### config.mk
export PLATFORM = ihp-sg13g2
export DESIGN_NAME = alu_op_sequencer
export DESIGN_NICKNAME = d
export VERILOG_FILES = /design/src/rtl/alu_op_sequencer.sv
export SDC_FILE = /design/constraint.sdc
export NUM_CORES = 1
export LEC_CHECK = 0
export ABC_AREA = 1
export BUFFER_PORTS_ARGS = -buffer_cell sg13g2_buf_2
export CAP_MARGIN = 25
export CELL_PAD_IN_SITES_DETAIL_PLACEMENT = 0
export CELL_PAD_IN_SITES_GLOBAL_PLACEMENT = 2
export CORE_MARGIN = 20
export CORE_UTILIZATION = 25
export CTS_CLUSTER_DIAMETER = 200
export CTS_CLUSTER_SIZE = 6
export DETAILED_ROUTE_END_ITERATION = 8
export PLACE_DENSITY_LB_ADDON = 0.1
export SLEW_MARGIN = 0
export SYNTH_ARGS = -nofsm -noshare
export SYNTH_HDL_FRONTEND = slang
export SYNTH_SLANG_ARGS = --single-unit
### constraint.sdc
create_clock -name clk -period 1 [get_ports clk]
set_input_delay 0.15 -clock clk [delete_from_list [all_inputs] [get_ports clk]]
set_output_delay 0.15 -clock clk [all_outputs]
set_load 0.05 [all_outputs]
### src/rtl/alu_op_sequencer.sv
// Start/done handshake initiator for the add/sub/mul/div units: accepts one request,
// pulses the selected unit's start, waits for done (with a watchdog) and returns the result.
module alu_op_sequencer #(
  parameter int TIMEOUT_CYCLES = 64,
  parameter int UNIT_COUNT     = 4
) (
  input  logic                    clk,
  input  logic                    rst_n,
  input  logic                    req_valid,
  output logic                    req_ready,
  input  logic [1:0]              req_op,
  input  logic [7:0]              req_a,
  input  logic [7:0]              req_b,
  output logic [UNIT_COUNT-1:0]   unit_start,
  output logic [7:0]              unit_a,
  output logic [7:0]              unit_b,
  input  logic [UNIT_COUNT-1:0]   unit_done,
  input  logic [16*UNIT_COUNT-1:0] unit_result,
  output logic                    rsp_valid,
  input  logic                    rsp_ready,
  output logic [15:0]             rsp_result,
  output logic [1:0]              rsp_op,
  output logic                    rsp_timeout,
  output logic [7:0]              timeout_count
);

  typedef enum logic [1:0] {
    S_IDLE,
    S_ISSUE,
    S_WAIT,
    S_RESP
  } state_t;

  state_t      state, state_nxt;
  logic [1:0]  op_q;
  logic [7:0]  wait_cnt;
  logic        done_sel;
  logic [15:0] result_sel;
  logic        last_cnt;

  assign done_sel   = unit_done[op_q];
  assign result_sel = unit_result[{op_q, 4'b0000} +: 16];
  assign last_cnt   = (wait_cnt == 8'(TIMEOUT_CYCLES - 1));

  always_comb begin
    // NOTE: default first so every path assigns state_nxt; otherwise a latch is inferred.
    state_nxt = state;
    case (state)
      S_IDLE:  if (req_valid && req_ready) state_nxt = S_ISSUE;
      S_ISSUE: state_nxt = S_WAIT;
      S_WAIT:  if (done_sel || last_cnt) state_nxt = S_RESP;
      S_RESP:  if (rsp_ready) state_nxt = S_IDLE;
      default: state_nxt = S_IDLE;
    endcase
  end

  always_ff @(posedge clk or negedge rst_n) begin
    // NOTE: sequential state uses non-blocking assignments so all registers update together.
    if (!rst_n) state <= S_IDLE;
    else        state <= state_nxt;
  end

  // Start is decoded from the state register, so it is one cycle wide and drops with reset.
  always_comb begin
    unit_start = '0;
    if (state == S_ISSUE) unit_start[op_q] = 1'b1;
  end

  assign rsp_valid = (state == S_RESP);
  assign rsp_op    = op_q;

  always_ff @(posedge clk or negedge rst_n) begin
    if (!rst_n) begin
      req_ready     <= 1'b0;
      op_q          <= '0;
      unit_a        <= '0;
      unit_b        <= '0;
      wait_cnt      <= '0;
      rsp_result    <= '0;
      rsp_timeout   <= 1'b0;
      timeout_count <= '0;
    end else begin
      // Registered ready keeps the request side free of input-to-output paths.
      req_ready <= (state_nxt == S_IDLE);
      case (state)
        S_IDLE: begin
          if (req_valid && req_ready) begin
            op_q   <= req_op;
            unit_a <= req_a;
            unit_b <= req_b;
          end
        end
        S_ISSUE: wait_cnt <= '0;
        S_WAIT: begin
          wait_cnt <= wait_cnt + 8'd1;
          if (done_sel) begin
            rsp_result  <= result_sel;
            rsp_timeout <= 1'b0;
          end else if (last_cnt) begin
            rsp_result  <= '0;
            rsp_timeout <= 1'b1;
            if (timeout_count != 8'hFF) timeout_count <= timeout_count + 8'd1;
          end
        end
        default: ;
      endcase
    end
  end

endmodule
### ihp-sg13g2_excerpts/config.mk
# Some lines of ihp-sg13g2/config.mk
# The design's config.mk overrides what is set with ?=.
export DONT_USE_CELLS += \
sg13g2_lgcp_1 \
sg13g2_sighold \
sg13g2_slgcp_1 \
sg13g2_dfrbp_2
export IO_PLACER_V ?= Metal2
export IO_PLACER_H ?= Metal3
export MIN_ROUTING_LAYER    ?= Metal2
export MAX_ROUTING_LAYER    ?= Metal5
### ihp-sg13g2_excerpts/tech.lef
# Some lines of ihp-sg13g2/lef/sg13g2_tech.lef
LAYER Metal2
  TYPE ROUTING ;
  DIRECTION VERTICAL ;
  PITCH 0.48 ;
  WIDTH 0.20 ;
END Metal2
LAYER Metal3
  TYPE ROUTING ;
  DIRECTION HORIZONTAL ;
  PITCH 0.42 ;
  WIDTH 0.20 ;
END Metal3
LAYER Metal4
  TYPE ROUTING ;
  DIRECTION VERTICAL ;
  PITCH 0.48 ;
  WIDTH 0.20 ;
END Metal4
LAYER Metal5
  TYPE ROUTING ;
  DIRECTION HORIZONTAL ;
  PITCH 0.42 ;
  WIDTH 0.20 ;
END Metal5
# Some lines of ihp-sg13g2/lef/sg13g2_stdcell.lef
SITE CoreSite
  CLASS CORE ;
  SIZE 0.48 BY 3.78 ;
END CoreSite
### ihp-sg13g2_excerpts/setRC.tcl
# Some lines of ihp-sg13g2/setRC.tcl
# kohm/um and pF/um, for estimates until the routed wires are extracted.
set_layer_rc -layer Metal2 -resistance 2.53519E-03 -capacitance 1.69121E-04
set_layer_rc -layer Metal3 -resistance 1.54329E-03 -capacitance 1.82832E-04
set_layer_rc -layer Metal4 -resistance 6.31424E-04 -capacitance 1.66454E-04
set_layer_rc -layer Metal5 -resistance 6.84051E-04 -capacitance 8.57431E-05
set_wire_rc -signal -resistance 2.07259E-03 -capacitance 1.73072E-04
set_wire_rc -clock -resistance 2.48603E-03 -capacitance 1.44812E-04
### ihp-sg13g2_excerpts/cells.lib
/* An excerpt, not the whole library; the values are those that the flow read. Cells: for some kinds
   of gate, the type with the most total area after synthesis of run 1. It also covers part of the
   worst setup path after layout of run 1. Some of that path's arcs have their delay table, in full.
   Further tables are examples, with their first few index points only. Other cells, attributes and
   tables are omitted. */
/* ihp-sg13g2/lib/sg13g2_stdcell_typ_1p20V_25C.lib */
library (sg13g2_stdcell_typ_1p20V_25C) {
  delay_model : table_lookup;
  capacitive_load_unit (1,pf);
  leakage_power_unit : "1pW";
  time_unit : "1ns";
  voltage_unit : "1V";
  nom_temperature : 25;
  nom_voltage : 1.2;
  operating_conditions (sg13g2_stdcell_typ_1p20V_25C) {
    process : 1;
    temperature : 25;
    voltage : 1.2;
  }
  lu_table_template (TIMING_DELAY_7x7ds1) {
    variable_1 : input_net_transition;
    variable_2 : total_output_net_capacitance;
  }
  power_lut_template (passive_POWER_7x1ds1) {
    variable_1 : input_transition_time;
  }
  cell (sg13g2_a21oi_1) {
    area : 9.072;
    pin (Y) {
      direction : "output";
      function : "!((A1*A2)+B1)";
      timing () {
        related_pin : "A2";
        timing_sense : negative_unate;
        timing_type : combinational;
        cell_rise (TIMING_DELAY_7x7ds1) {
          index_1 ("0.0186, 0.0966, 0.174, 0.3294, 0.6408, 1.263, 2.5074");
          index_2 ("0.001, 0.0234, 0.039, 0.0648, 0.108, 0.18, 0.3");
          values ( \
            "0.0549455, 0.186451, 0.276798, 0.42621, 0.675843, 1.09195, 1.7847", \
            "0.0831245, 0.219637, 0.310125, 0.459486, 0.709508, 1.12567, 1.81979", \
            "0.100136, 0.247476, 0.338835, 0.488364, 0.738427, 1.15533, 1.84734", \
            "0.12236, 0.296557, 0.393826, 0.546295, 0.796906, 1.21322, 1.90683", \
            "0.149599, 0.375366, 0.487611, 0.654506, 0.914106, 1.33362, 2.02739", \
            "0.180584, 0.486707, 0.627909, 0.826543, 1.11728, 1.56075, 2.26428", \
            "0.221985, 0.635455, 0.826465, 1.08257, 1.43728, 1.94731, 2.70578" \
          );
        }
      }
    }
    pin (A1) {
      direction : "input";
      capacitance : 0.00301392;
    }
    pin (A2) {
      direction : "input";
      capacitance : 0.00304949;
    }
    pin (B1) {
      direction : "input";
      capacitance : 0.00287829;
    }
  }
  cell (sg13g2_a22oi_1) {
    area : 10.8486;
    cell_leakage_power : 138.865;
    pin (Y) {
      direction : "output";
      function : "!((A1*A2)+(B1*B2))";
    }
    pin (A1) {
      direction : "input";
      capacitance : 0.00310361;
    }
    pin (A2) {
      direction : "input";
      capacitance : 0.00309569;
    }
    pin (B1) {
      direction : "input";
      capacitance : 0.00303787;
    }
    pin (B2) {
      direction : "input";
      capacitance : 0.00301539;
    }
  }
  cell (sg13g2_buf_16) {
    area : 45.36;
    pin (X) {
      direction : "output";
      function : "A";
      timing () {
        related_pin : "A";
        timing_sense : positive_unate;
        timing_type : combinational;
        cell_rise (TIMING_DELAY_7x7ds1) {
          index_1 ("0.0186, 0.0966, 0.174, 0.3294, 0.6408, 1.263, 2.5074");
          index_2 ("0.001, 0.3744, 0.624, 1.0368, 1.728, 2.88, 4.8");
          values ( \
            "0.0559696, 0.129942, 0.174003, 0.246122, 0.366899, 0.567565, 0.901839", \
            "0.09361, 0.168776, 0.212744, 0.284899, 0.405533, 0.606663, 0.940961", \
            "0.118026, 0.195208, 0.238981, 0.311206, 0.431669, 0.632459, 0.966917", \
            "0.153532, 0.234971, 0.278392, 0.350112, 0.470125, 0.670778, 1.00496", \
            "0.20233, 0.294003, 0.336776, 0.408536, 0.527923, 0.72739, 1.06152", \
            "0.267844, 0.375442, 0.419163, 0.490642, 0.60992, 0.808407, 1.14129", \
            "0.357741, 0.487835, 0.534002, 0.609052, 0.728364, 0.926306, 1.25873" \
          );
        }
      }
    }
    pin (A) {
      direction : "input";
      capacitance : 0.0170499;
    }
  }
  cell (sg13g2_dfrbpq_1) {
    area : 48.9888;
    cell_leakage_power : 510.516;
    pin (Q) {
      direction : "output";
      function : "IQ";
    }
    pin (CLK) {
      direction : "input";
      capacitance : 0.00276968;
      internal_power () {
        rise_power (passive_POWER_7x1ds1) {
          index_1 ("0.0186, 0.0966");
          values ( \
            "0.0110468, 0.0106605" \
          );
        }
      }
    }
    pin (D) {
      direction : "input";
      capacitance : 0.00141962;
    }
    pin (RESET_B) {
      direction : "input";
      capacitance : 0.00508666;
    }
    ff (IQ,IQN) {
      clear : "RESET_B'";
      clocked_on : "CLK";
      next_state : "D";
    }
  }
  cell (sg13g2_mux2_1) {
    area : 18.144;
    cell_leakage_power : 246.339;
    pin (X) {
      direction : "output";
      function : "(!S*A0)+(S*A1)";
    }
    pin (A0) {
      direction : "input";
      capacitance : 0.00278055;
    }
    pin (A1) {
      direction : "input";
      capacitance : 0.00288461;
    }
    pin (S) {
      direction : "input";
      capacitance : 0.00505031;
    }
  }
  cell (sg13g2_nand2_1) {
    area : 7.2576;
    cell_leakage_power : 81.2456;
    pin (Y) {
      direction : "output";
      function : "!(A*B)";
    }
    pin (A) {
      direction : "input";
      capacitance : 0.00288593;
    }
    pin (B) {
      direction : "input";
      capacitance : 0.00297812;
    }
  }
  cell (sg13g2_nor2_2) {
    area : 10.8864;
    pin (Y) {
      direction : "output";
      function : "!(A+B)";
      timing () {
        related_pin : "A";
        timing_sense : negative_unate;
        timing_type : combinational;
        cell_rise (TIMING_DELAY_7x7ds1) {
          index_1 ("0.0186, 0.0966, 0.174, 0.3294, 0.6408, 1.263, 2.5074");
          index_2 ("0.001, 0.0234, 0.039, 0.0648, 0.108, 0.18, 0.3");
          values ( \
            "0.0393946, 0.106203, 0.15156, 0.226241, 0.351065, 0.55913, 0.905332", \
            "0.0627281, 0.136898, 0.183051, 0.258155, 0.383367, 0.591488, 0.938075", \
            "0.0745904, 0.16073, 0.209575, 0.286174, 0.411712, 0.620061, 0.966714", \
            "0.0886413, 0.198483, 0.254663, 0.338018, 0.468399, 0.678387, 1.02547", \
            "0.103554, 0.253653, 0.325128, 0.424193, 0.570256, 0.792368, 1.14477", \
            "0.12346, 0.326083, 0.422011, 0.551189, 0.728166, 0.984079, 1.36435", \
            "0.151259, 0.4223, 0.551574, 0.725507, 0.961217, 1.27751, 1.72753" \
          );
        }
      }
    }
    pin (A) {
      direction : "input";
      capacitance : 0.00580332;
    }
    pin (B) {
      direction : "input";
      capacitance : 0.00560432;
    }
  }
}
======== Use of the excerpt's cells after synthesis of run 1 ========
instances and area
  library cell      count  area (um2)
  dfrbpq_1          54     2645.4
  nand2_1           58     420.9
  a22oi_1           33     358.0
  mux2_1            16     290.3
  a21oi_1           12     108.9
  nor2_2            4      43.5
  other types (17)  135    1143.1
  total             312    5010.1

======== Cell delays on the worst setup path of the routed design of run 1 ========
With extracted wires. A load is pins plus wire; the timer also models wire resistance, so a delay can differ from the table's value at that load.
start of the path
  path type ............................... register -> register
  launch clock arrival .................... 0.1770 ns
arcs
  library cell  pins      edges         wire delay to the input (ns)  slew at the input (ns)  load (pF)  arc delay (ns)  arrival at the output (ns)
  dfrbpq_2      CLK -> Q  rise -> fall  0.0000                        0.0342                  0.0427     0.2306          0.4076
  buf_8         A -> X    fall -> fall  0.0007                        0.0782                  0.0103     0.0947          0.5030
  nor2_2        A -> Y    fall -> rise  0.0001                        0.0216                  0.0146     0.0811          0.5843
  buf_8         A -> X    rise -> rise  0.0001                        0.0766                  0.0314     0.0960          0.6803
  buf_16        A -> X    rise -> rise  0.0001                        0.0308                  0.0469     0.0707          0.7512
  buf_16        A -> X    rise -> rise  0.0011                        0.0256                  0.0476     0.0682          0.8205
  a22oi_1       A2 -> Y   rise -> fall  0.0010                        0.0255                  0.0098     0.0884          0.9099
  a21oi_1       A2 -> Y   fall -> rise  0.0002                        0.0812                  0.0058     0.1065          1.0166
  nand2_1       B -> Y    rise -> fall  0.0000                        0.0766                  0.0034     0.0642          1.0808
  nand2_1       A -> Y    fall -> rise  0.0000                        0.0369                  0.0050     0.0399          1.1208
at the end point
  arrival time ............................ 1.1208 ns
  data required time ...................... 1.0583 ns
  path slack .............................. -0.0626 ns

==> reports/metrics.cfg, run 1 <==
[run_status]
status = finished with violations
violations = setup timing

[setup_path]
r2r_setup_slack_ns = -0.06
worstReg2RegStart = rsp_op[0]
start_kind = flip-flop
rr_worst_depth = 9
cp-end-kind = flip-flop
path_max_fanout = 8
cp_data_arrival_time_ns = 1.12
r2r_end = rsp_result[0]
required_ns = 1.06
critPathKind = reg -> reg

[detailed_routing]
drt_iter0_drc = 106
drc_errors = 0
num_vias = 2904
dr.pass1.iters = 4
wl_per_cell_um = 27.6
drtAntennaViolNets = 0
wl_um = 15100
via_per_inst = 5.29

[placed_design]
dpl.hpwl_um = 12400
portBuffers = 138
placed_area_mm2 = 0.00695
place.gp.congestion = 0.598
dp_slack_ns = -0.109

[power]
p_per_area_mw_per_mm2 = 1390
p_total_mw = 11.1
ir_drop_uv = 31500
p_leak_nw = 758

[cells_and_area]
final_area_mm2 = 0.00793
multiInputGateArea_mm2 = 0.00233
layout-drive-gt1-share_pct = 47.5
area_growth_syn_to_layout_pct = 58.2
fin_util_pct = 41.3
nets = 634
n_fill_cell = 1242
seq_area_mm2 = 0.00266
antennaDiodeCount = 0

[floorplan]
start_util_pct = 26.1
die_y_um = 182
core_mm2 = 0.0192
rows = 36
ios = 139
dieArea_mm2 = 0.0330
die_w_um = 182
taps = 0

[timing]
rsz0062_at_grt = true
drv_fanout = 0
finalHoldViolCount = 0
setup_violations = 27
finalClockSkew_ns = 0.00416
holdWs_ns = 0.146
period_share_pct = 106
setup_ws_ns = -0.0626
worst_pin_slew_ns = 0.175
period_minus_slack_ns = 1.06
slew_viol_final = 0
timing.slew.headroom_pct = 93.0
clock.fmax_mhz = 941

[global_routing]
grt_first_pass_wirelength_um = 22700
grt_max_degree = 9
grt.total_usage_pct = 6.16
grt_remaining_overflow = 0
antenna_found_initial = 0
grt_pass1_vias = 3207

[synth]
synthCells = 312
synth-seq-area-share_pct = 52.8
ys_seq_elements = 54
yosysWarnings = 1
syn-cell-area_mm2 = 0.00501
syn-num-nets = 402
syn_area_per_cell_um2 = 16.1
synthDistinctLibCells = 23

[clocking]
clock_latency_ns = 0.18
path_clk_slew_ns = 0.03
cts.path.max_buffers = 2
ctsHoldBuffers = 0
cts_tree = built
cts_buffers = 9
root_buffer = buf_8
numClockSinks = 54
htree_num_levels = 3

[hold_path]
holdPathEnd = rsp_op[0]
min_delay_path_depth = 3
hold_path.class = in -> reg
min-delay-start = req_op[0]

[run]
cap_violations = 0

==> report_power, final <==
group          switching, mW  internal (mW)  total (mW)
sequential             0.307           4.06        4.37
clock                  0.544          0.725        1.27
combinational           2.95           2.47        5.41
==> cells by family after synthesis <==
family	after synthesis	synth area share [%]
AOI/OAI and AO/OA	63	12.7
DFF	54	52.8
and+or+nand+nor	139	22.9
xor gates and xnor gates	5	1.45
muxes	16	5.79
buffers and inverters	35	4.42
==> layout by cell type (no fill, tap or decap), types with 9 or more instances in the layout <==
master | Yosys | layout
a22oi_1 | 33 | 33
and2_1 | 9 | 9
buf_1 | 6 | 57
buf_2 | 3 | 146
buf_8 | 0 | 33
dfrbpq_1 | 54 | 45
dfrbpq_2 | 0 | 9
inv_1 | 25 | 19
mux2_1 | 16 | 16
nand2_1 | 58 | 36
nand2_2 | 5 | 27
nand3_1 | 30 | 30
nor2_2 | 4 | 17
o21ai_1 | 17 | 17
==> sequential cells by signal, indices dropped and copies added, names as in the netlist <==
signal and flops:
rsp_result 16, timeout_count 8, unit_a 8, unit_b 8, wait_cnt 8, rsp_op 2
state 2, req_ready 1, rsp_timeout 1
==> synthesized netlist by cell type <==
| master | number | share of area [%] |
|---|---|---|
| nand2_1 | 58 | 8.4 |
| dfrbpq_1 | 54 | 53 |
| a22oi_1 | 33 | 7.1 |
| nand3_1 | 30 | 5.4 |
| inv_1 | 25 | 2.7 |
| nor2_1 | 20 | 2.9 |
| o21ai_1 | 17 | 3.1 |
| mux2_1 | 16 | 5.8 |
| a21oi_1 | 12 | 2.2 |
| and2_1 | 9 | 1.6 |
| buf_1 | 6 | 0.87 |
| nor2b_1 | 6 | 1.1 |
| nand2_2 | 5 | 1.1 |
| nor2_2 | 4 | 0.87 |
| buf_2 | 3 | 0.54 |
| xnor2_1 | 3 | 0.87 |
| nand2b_1 | 2 | 0.36 |
| nand4_1 | 2 | 0.43 |
| nor3_1 | 2 | 0.36 |
| xor2_1 | 2 | 0.58 |
| a21o_1 | 1 | 0.25 |
| buf_4 | 1 | 0.29 |
| nor3_2 | 1 | 0.33 |
==> timing repair <==
action	CTS	global route
gates resized for setup	42	51
pin swaps	12	24
endpoints found under the hold margin	0	0
endpoints found under the setup margin	31	53
setup buffers	13	11
==> metal layers <==
metal	share of wire [%]	track usage, %	vias to the layer above	wire [um]
Metal1	-	-	1588	-
Metal2	55	14.8	1302	8310
Metal3	45	10.3	14	6790
Metal4	0.21	0	0	32
Metal5	0	0	-	0
==> layout make-up <==
cell class | count | area share [%]
repair buffers | 231 | 31.8
flip-flops and latches | 54 | 33.6
inverters | 25 | 1.99
clock inverters | 2 | 0.137
multi-input cells | 223 | 29.3
clock buffers | 14 | 3.14
==> worst max-delay path, stage by stage, from the launching register on <==
cell and delay (ns):
dfrbpq_2 0.23, buf_8 0.09, nor2_2 0.08, buf_8 0.10, buf_16 0.07, buf_16 0.07, a22oi_1 0.09, a21oi_1 0.11
nand2_1 0.06, nand2_1 0.04
==> metrics by stage <==
step	std cells	setup TNS [ns]
after detailed placement	514	-1.59
after CTS	543	-0.662
final	549	-0.788
after floorplan	312	-0.692
after global placement	514	-1.87
after global routing	549	-3.45
==> worst max-delay path by stage <==
stage / end / slack (ns) / cells after the start / start
2_1_floorplan: timeout_count[5] / -0.10 / 6 / timeout_count[1]
3_3_place_gp: req_ready / -0.10 / 9 / rsp_op[1]
3_5_place_dp: rsp_result[7] / -0.11 / 7 / wait_cnt[1]
4_1_cts: unit_start[0] / -0.06 / 5 / rsp_op[0]
5_1_grt: rsp_result[0] / -0.14 / 9 / rsp_op[0]
6_report: rsp_result[0] / -0.06 / 9 / rsp_op[0]
(Power assumes the default switching activity.)
==> inputs of run 2 (changes only) <==
- CELL_PAD_IN_SITES_DETAIL_PLACEMENT: 0 -> 1
- CTS_CLUSTER_DIAMETER: 200 -> not set
- SLEW_MARGIN: 0 -> 20
==> reports/metrics.cfg, run 2 (synthesis gave the netlist of run 1 again) <==
[clocking]
clock_latency_ns = 0.17  ; about the same
numClockSinks = 54  ; unchanged
cts.path.max_buffers = 2  ; unchanged
ctsHoldBuffers = 0  ; unchanged
cts_buffers = 9  ; unchanged
path_clk_slew_ns = 0.03  ; about the same
htree_num_levels = 3  ; unchanged
cts_tree = built
root_buffer = buf_8

[setup_path]
r2r_setup_slack_ns = -0.07  ; about the same
rr_worst_depth = 10  ; +1
r2r_end = rsp_result[5]
worstReg2RegStart = rsp_op[1]
cp_data_arrival_time_ns = 1.13  ; about the same
path_max_fanout = 7  ; -1
critPathKind = reg -> reg
cp-end-kind = flip-flop
cpMaxStageDelayCell = dfrbpq_2
crit_buf_inv = 3  ; -1
crit_path_max_incr_delay_ns = 0.21  ; -0.02 ns
crit_chain = buf_2, buf_1, nor3_2, nor2_2, nand2_2, nand2_2, nand2_2, buf_8, nand2_2, nand2_2
start_kind = flip-flop
critical_path.top_delay_family = simple AND/OR/NAND/NOR gates
cp_common_cell = nand2_2
required_ns = 1.05  ; about the same

[global_routing]
grt_max_degree = 9  ; unchanged
grt_remaining_overflow = 0  ; unchanged
grt.total_usage_pct = 6.35  ; +0.19 points
grt_first_pass_wirelength_um = 23600  ; +4.0%
antenna_found_initial = 0  ; unchanged
grt_pass1_vias = 3277  ; +2.2%

[detailed_routing]
dr.pass1.iters = 4  ; unchanged
num_vias = 2909  ; +0.17%
drtAntennaViolNets = 0  ; unchanged
wl_um = 15900  ; +4.7%
wl_metal2_um = 8860  ; +6.6%
wl_metal3_um = 6940  ; +2.2%
drt_iter0_drc = 69  ; -35%
wl_per_cell_um = 28.6  ; +3.8%
route.metal4.wl_um = 46  ; +44%
drc_errors = 0  ; unchanged
via_per_inst = 5.25  ; -0.73%

[run]
cap_violations = 0  ; unchanged

[hold_path]
hold_path.class = in -> reg
min-delay-start = req_op[0]
holdPathEnd = rsp_op[0]
min_delay_path_depth = 3  ; unchanged

[timing]
worst_pin_slew_ns = 0.186  ; +0.0115 ns
rsz0062_at_grt = true
tns_ns = -1.24  ; -0.456 ns
timing.slew.headroom_pct = 92.6  ; -0.46 points
drv_fanout = 0  ; unchanged
setup_ws_ns = -0.0742  ; -0.0116 ns
finalHoldViolCount = 0  ; unchanged
setup_violations = 28  ; +3.7%
period_minus_slack_ns = 1.07  ; +0.0116 ns
slew_viol_final = 0  ; unchanged
clock.fmax_mhz = 931  ; -1.1%
holdWs_ns = 0.157  ; +0.0107 ns
finalClockSkew_ns = 0.00214  ; -0.00202 ns
period_share_pct = 107  ; +1.2 points

[cells_and_area]
layout_commonest_cell = buf_2
area_growth_syn_to_layout_pct = 55.4
final_area_mm2 = 0.00779  ; -1.8%
layout-drive-gt1-share_pct = 46.0  ; -1.5 points
largest_register_ffs = 16  ; unchanged
antennaDiodeCount = 0  ; unchanged
layout_common_cells = buf_2, buf_1, dfrbpq_1, nand2_1, a22oi_1
largest-register = rsp_result
nets = 639  ; +0.79%

[floorplan]
ios = 139  ; unchanged
die_y_um = 182  ; unchanged
rows = 36  ; unchanged
core_mm2 = 0.0192  ; unchanged
start_util_pct = 26.1  ; unchanged
dieArea_mm2 = 0.0330  ; unchanged
taps = 0  ; unchanged
die_w_um = 182  ; unchanged

[power]
p_total_mw = 10.8  ; -2.2%
p_sw_mw = 3.77  ; -0.85%
comb_power_share_pct = 48.2  ; -0.8 points
internal_power_mw = 7.04  ; -2.9%
seqPwrFrac_pct = 40.2  ; +0.7 points
swShare_pct = 34.8  ; +0.47 points
ir_drop_uv = 58100  ; +84%
p_per_area_mw_per_mm2 = 1390  ; -0.42%
p_leak_nw = 718  ; -5.2%
clockPowerShare_pct = 11.7  ; +0.2 points

[run_status]
status = finished with violations
violations = setup timing

[placed_design]
place.gp.congestion = 0.598  ; unchanged
dp_slack_ns = -0.111  ; -0.00145 ns
placed_area_mm2 = 0.00695  ; unchanged
dpl.hpwl_um = 13100  ; +5.0%
portBuffers = 138  ; unchanged

[run 2: cell types whose count changed in the layout (fill, tap and decap cells not counted), moves of 2 or more]
cell     before  now
nand2_2      27   22
inv_2         6    4
buf_2       146  157
buf_8        33   24
buf_1        57   59
a21oi_1       6    8
buf_4         5    7
a21oi_2       6    4
nand2_1      36   41
[run 2: through the flow]
stage / instances / util [%]
final: 554 / 40.6
after detailed placement: 514 / 36.2
after floorplan: 312 / -
after CTS: 545 / 39.4
after global routing: 554 / 40.6
after global placement: 514 / 36.2
[run 2: layout make-up]
| cell class | instances | area, um^2 |
|---|---|---|
| fillers | 1392 | 11400 |
| flip-flops and latches | 54 | 2660 |
| repair buffers | 236 | 2410 |
| multi-input cells | 223 | 2300 |
| clock buffers | 14 | 249 |
| inverters | 25 | 160 |
| clock inverters | 2 | 10.9 |
[run 2: worst max path at each step]
stage                                start               end  slack, ns  cells past startpoint
final                            rsp_op[1]     rsp_result[5]      -0.07                     10
after global routing             rsp_op[1]          state[0]      -0.17                     10
after CTS                        rsp_op[1]     unit_start[0]      -0.05                      5
after detailed placement       wait_cnt[1]     rsp_result[7]      -0.11                      7
after global placement           rsp_op[1]         req_ready      -0.10                      9
after floorplan           timeout_count[1]  timeout_count[5]      -0.10                      6
[run 2: worst reg2reg max path, delay by kind of cell, from the launching register on]
kind,cells,stage delay [ns]
AND/OR/NAND/NOR,7,0.48
flip-flops,1,0.21
buffers and inverters,3,0.26
[run 2: routing by layer]
layer / GRT usage [%] / part of all wire [%]
Metal5: 0 / 0
Metal4: 0 / 0.29
Metal3: 10.3 / 44
Metal2: 15.7 / 56
[run 2: power groups by stage]
stage          Combinational, mW  Sequential (mW)  Clock, mW
2_1_floorplan               1.60             5.41          0
3_3_place_gp                4.54             4.38          0
3_5_place_dp                4.55             4.39          0
4_1_cts                     5.00             4.37       1.31
5_1_grt                     5.63             4.42       1.38
6_report                    5.21             4.34       1.26
[run 2: what timing repair did]
action / in CTS / in global routing
endpoints found under the setup margin: 34 / 40
setup buffers: 15 / 11
pin swaps: 20 / 14
gates resized for setup: 50 / 32
cloned: 0 / 0
==> inputs of run 3 (changes only) <==
--- a/config.mk
+++ b/config.mk
@@ -13,5 +13,5 @@
 export CORE_MARGIN = 20
 export CORE_UTILIZATION = 25
-export CTS_CLUSTER_SIZE = 6
+export CTS_CLUSTER_SIZE = 5
 export DETAILED_ROUTE_END_ITERATION = 8
 export PLACE_DENSITY_LB_ADDON = 0.1
==> constraint.sdc (replaced) <==
create_clock -name clk -period 1 [get_ports clk]
set_input_delay 0.25 -clock clk [delete_from_list [all_inputs] [get_ports clk]]
set_output_delay 0.25 -clock clk [all_outputs]
set_load 0.02 [all_outputs]
==> reports/metrics.cfg, run 3 (synthesis gave the netlist of run 1 again) <==
[cells_and_area]
multiInputGateArea_mm2 = 0.00233  ; +1.3%
largest-register = rsp_result
seq_area_mm2 = 0.00265  ; -0.20%
antennaDiodeCount = 0  ; unchanged
layout_commonest_cell = buf_2
layout-drive-gt1-share_pct = 46.3  ; +0.23 points
final_cells = 562  ; +1.4%
n_fill_cell = 1391  ; -0.072%
layout_common_cells = buf_2, buf_1, dfrbpq_1, nand2_1, a22oi_1
nets = 647  ; +1.3%
final_area_mm2 = 0.00794  ; +1.9%
largest_register_ffs = 16  ; unchanged
area_growth_syn_to_layout_pct = 58.4

[setup_path]
cp_data_arrival_time_ns = 0.86  ; -0.27 ns
critPathKind = reg -> out
cp_common_cell = buf_2
crit_chain = buf_2, nor2_2, buf_2, nor2b_2, buf_8
required_ns = 0.75  ; -0.30 ns
crit_path_max_incr_delay_ns = 0.21  ; about the same
start_kind = flip-flop
cp-end-kind = output port
crit_buf_inv = 3  ; unchanged
path_max_fanout = 6  ; -1
cpMaxStageDelayCell = dfrbpq_2
critical_path.top_delay_family = buffers and inverters

[power]
p_per_area_mw_per_mm2 = 1270  ; -8.3%
ir_drop_uv = 11200  ; -81%
p_leak_nw = 709  ; -1.3%
p_total_mw = 10.1  ; -6.5%

[global_routing]
antenna_found_initial = 0  ; unchanged
grt_pass1_vias = 3324  ; +1.4%
grt_first_pass_wirelength_um = 23000  ; -2.7%
grt_max_degree = 9  ; unchanged
grt_remaining_overflow = 0  ; unchanged
grt.total_usage_pct = 6.20  ; -0.15 points

[timing]
setup_ws_ns = -0.108  ; -0.0336 ns
clock.fmax_mhz = 903  ; -3.0%
period_share_pct = 111  ; +3.4 points
worst_pin_slew_ns = 0.180  ; -0.00620 ns
rsz0062_at_grt = true
timing.slew.headroom_pct = 92.8  ; +0.25 points
finalClockSkew_ns = 0.00449  ; +0.00235 ns
drv_fanout = 0  ; unchanged
finalHoldViolCount = 0  ; unchanged
setup_violations = 26  ; -7.1%
slew_viol_final = 0  ; unchanged
period_minus_slack_ns = 1.11  ; +0.0336 ns

[detailed_routing]
drtAntennaViolNets = 0  ; unchanged
via_per_inst = 5.29  ; +0.71%
drt_iter0_drc = 100  ; +45%
dr.pass1.iters = 4  ; unchanged
drc_errors = 0  ; unchanged
num_vias = 2972  ; +2.2%
wl_per_cell_um = 27.6  ; -3.5%
wl_um = 15500  ; -2.1%

[run_status]
violations = setup timing
status = finished with violations

[floorplan]
dieArea_mm2 = 0.0330  ; unchanged
start_util_pct = 26.1  ; unchanged
core_mm2 = 0.0192  ; unchanged
die_w_um = 182  ; unchanged
die_y_um = 182  ; unchanged
taps = 0  ; unchanged
rows = 36  ; unchanged
ios = 139  ; unchanged

[clocking]
cts_buffers = 9  ; unchanged
cts_tree = built
clock_latency_ns = 0.18  ; about the same
htree_num_levels = 3  ; unchanged
root_buffer = buf_8
numClockSinks = 54  ; unchanged
cts.path.max_buffers = 2  ; unchanged
path_clk_slew_ns = 0.03  ; about the same

[run]
cap_violations = 0  ; unchanged

[hold_path]
hold_path.class = in -> reg

[placed_design]
portBuffers = 138  ; unchanged
dpl.hpwl_um = 12900  ; -1.6%
place.gp.congestion = 0.592  ; -1.0%
dp_cells = 521  ; +1.4%
placed_area_mm2 = 0.00699  ; +0.55%

[run 3: cell count changes in the layout (fill, tap and decap cells not counted), sizes merged]
cell,before,now
buf,250,258
[run 3: power by group]
part | internal [mW] | total, mW | switching [mW]
Clock | 0.725 | 1.27 | 0.544
Combinational | 2.28 | 4.50 | 2.22
Sequential | 4.05 | 4.33 | 0.276
Total | 7.06 | 10.1 | 3.04
[run 3: repair_timing]
action                     4_1_cts  5_1_grt
setup buffers                   10       15
gates cloned                     0        0
hold buffers                     0        0
pin swaps                        8       18
resized for setup               51       43
setup endpoints to repair       47       50
[run 3: layout make-up]
type                    instances  share of cell area, %
repair buffers                244                   31.8
flip-flops and latches         54                   33.4
multi-input cells             223                   29.4
clock buffers                  14                   3.13
inverters                      25                   2.13
clock inverters                 2                  0.137
[run 3: stage by stage]
stage | utilization [%] | hold WS, ns | setup TNS (ns) | setup slack (ns)
CTS | 39.6 | 0.229 | -1.27 | -0.125
global route | 41.3 | 0.244 | -3.40 | -0.161
global placement | 36.4 | 0.287 | -2.23 | -0.0953
finish | 41.3 | 0.238 | -1.25 | -0.108
detailed placement | 36.4 | 0.294 | -2.96 | -0.131
floorplan | - | 0.282 | -0.351 | -0.0517
[run 3: per-layer routing]
layer	routed length, um	track usage [%]	vias to the layer above
Metal5	0	0	-
Metal4	28	0	0
Metal3	8030	11.4	10
Metal1	-	-	1618
Metal2	7460	13.5	1344
[run 3: worst register-to-register path: cells and delay by family (launching register included)]
| kind | cells | stage delay [ns] |
|---|---|---|
| buffers and inverters | 5 | 0.42 |
| DFF | 1 | 0.21 |
| and+or+nand+nor | 2 | 0.18 |
| AOI/OAI and AO/OA | 2 | 0.14 |
[run 3: worst paths after layout]
kind,cells after the start,slack (ns),startpoint,end
min in group asynchronous,1,0.32,rst_n,rsp_result[7]
worst max-delay path,5,-0.11,rsp_op[1],unit_start[0]
worst min register to register,2,0.30,rsp_result[6],rsp_result[6]
worst max register to register,9,-0.07,rsp_op[1],rsp_result[11]
max in group asynchronous,3,0.42,rst_n,unit_b[2]
worst min-delay path,3,0.24,req_op[1],rsp_op[1]
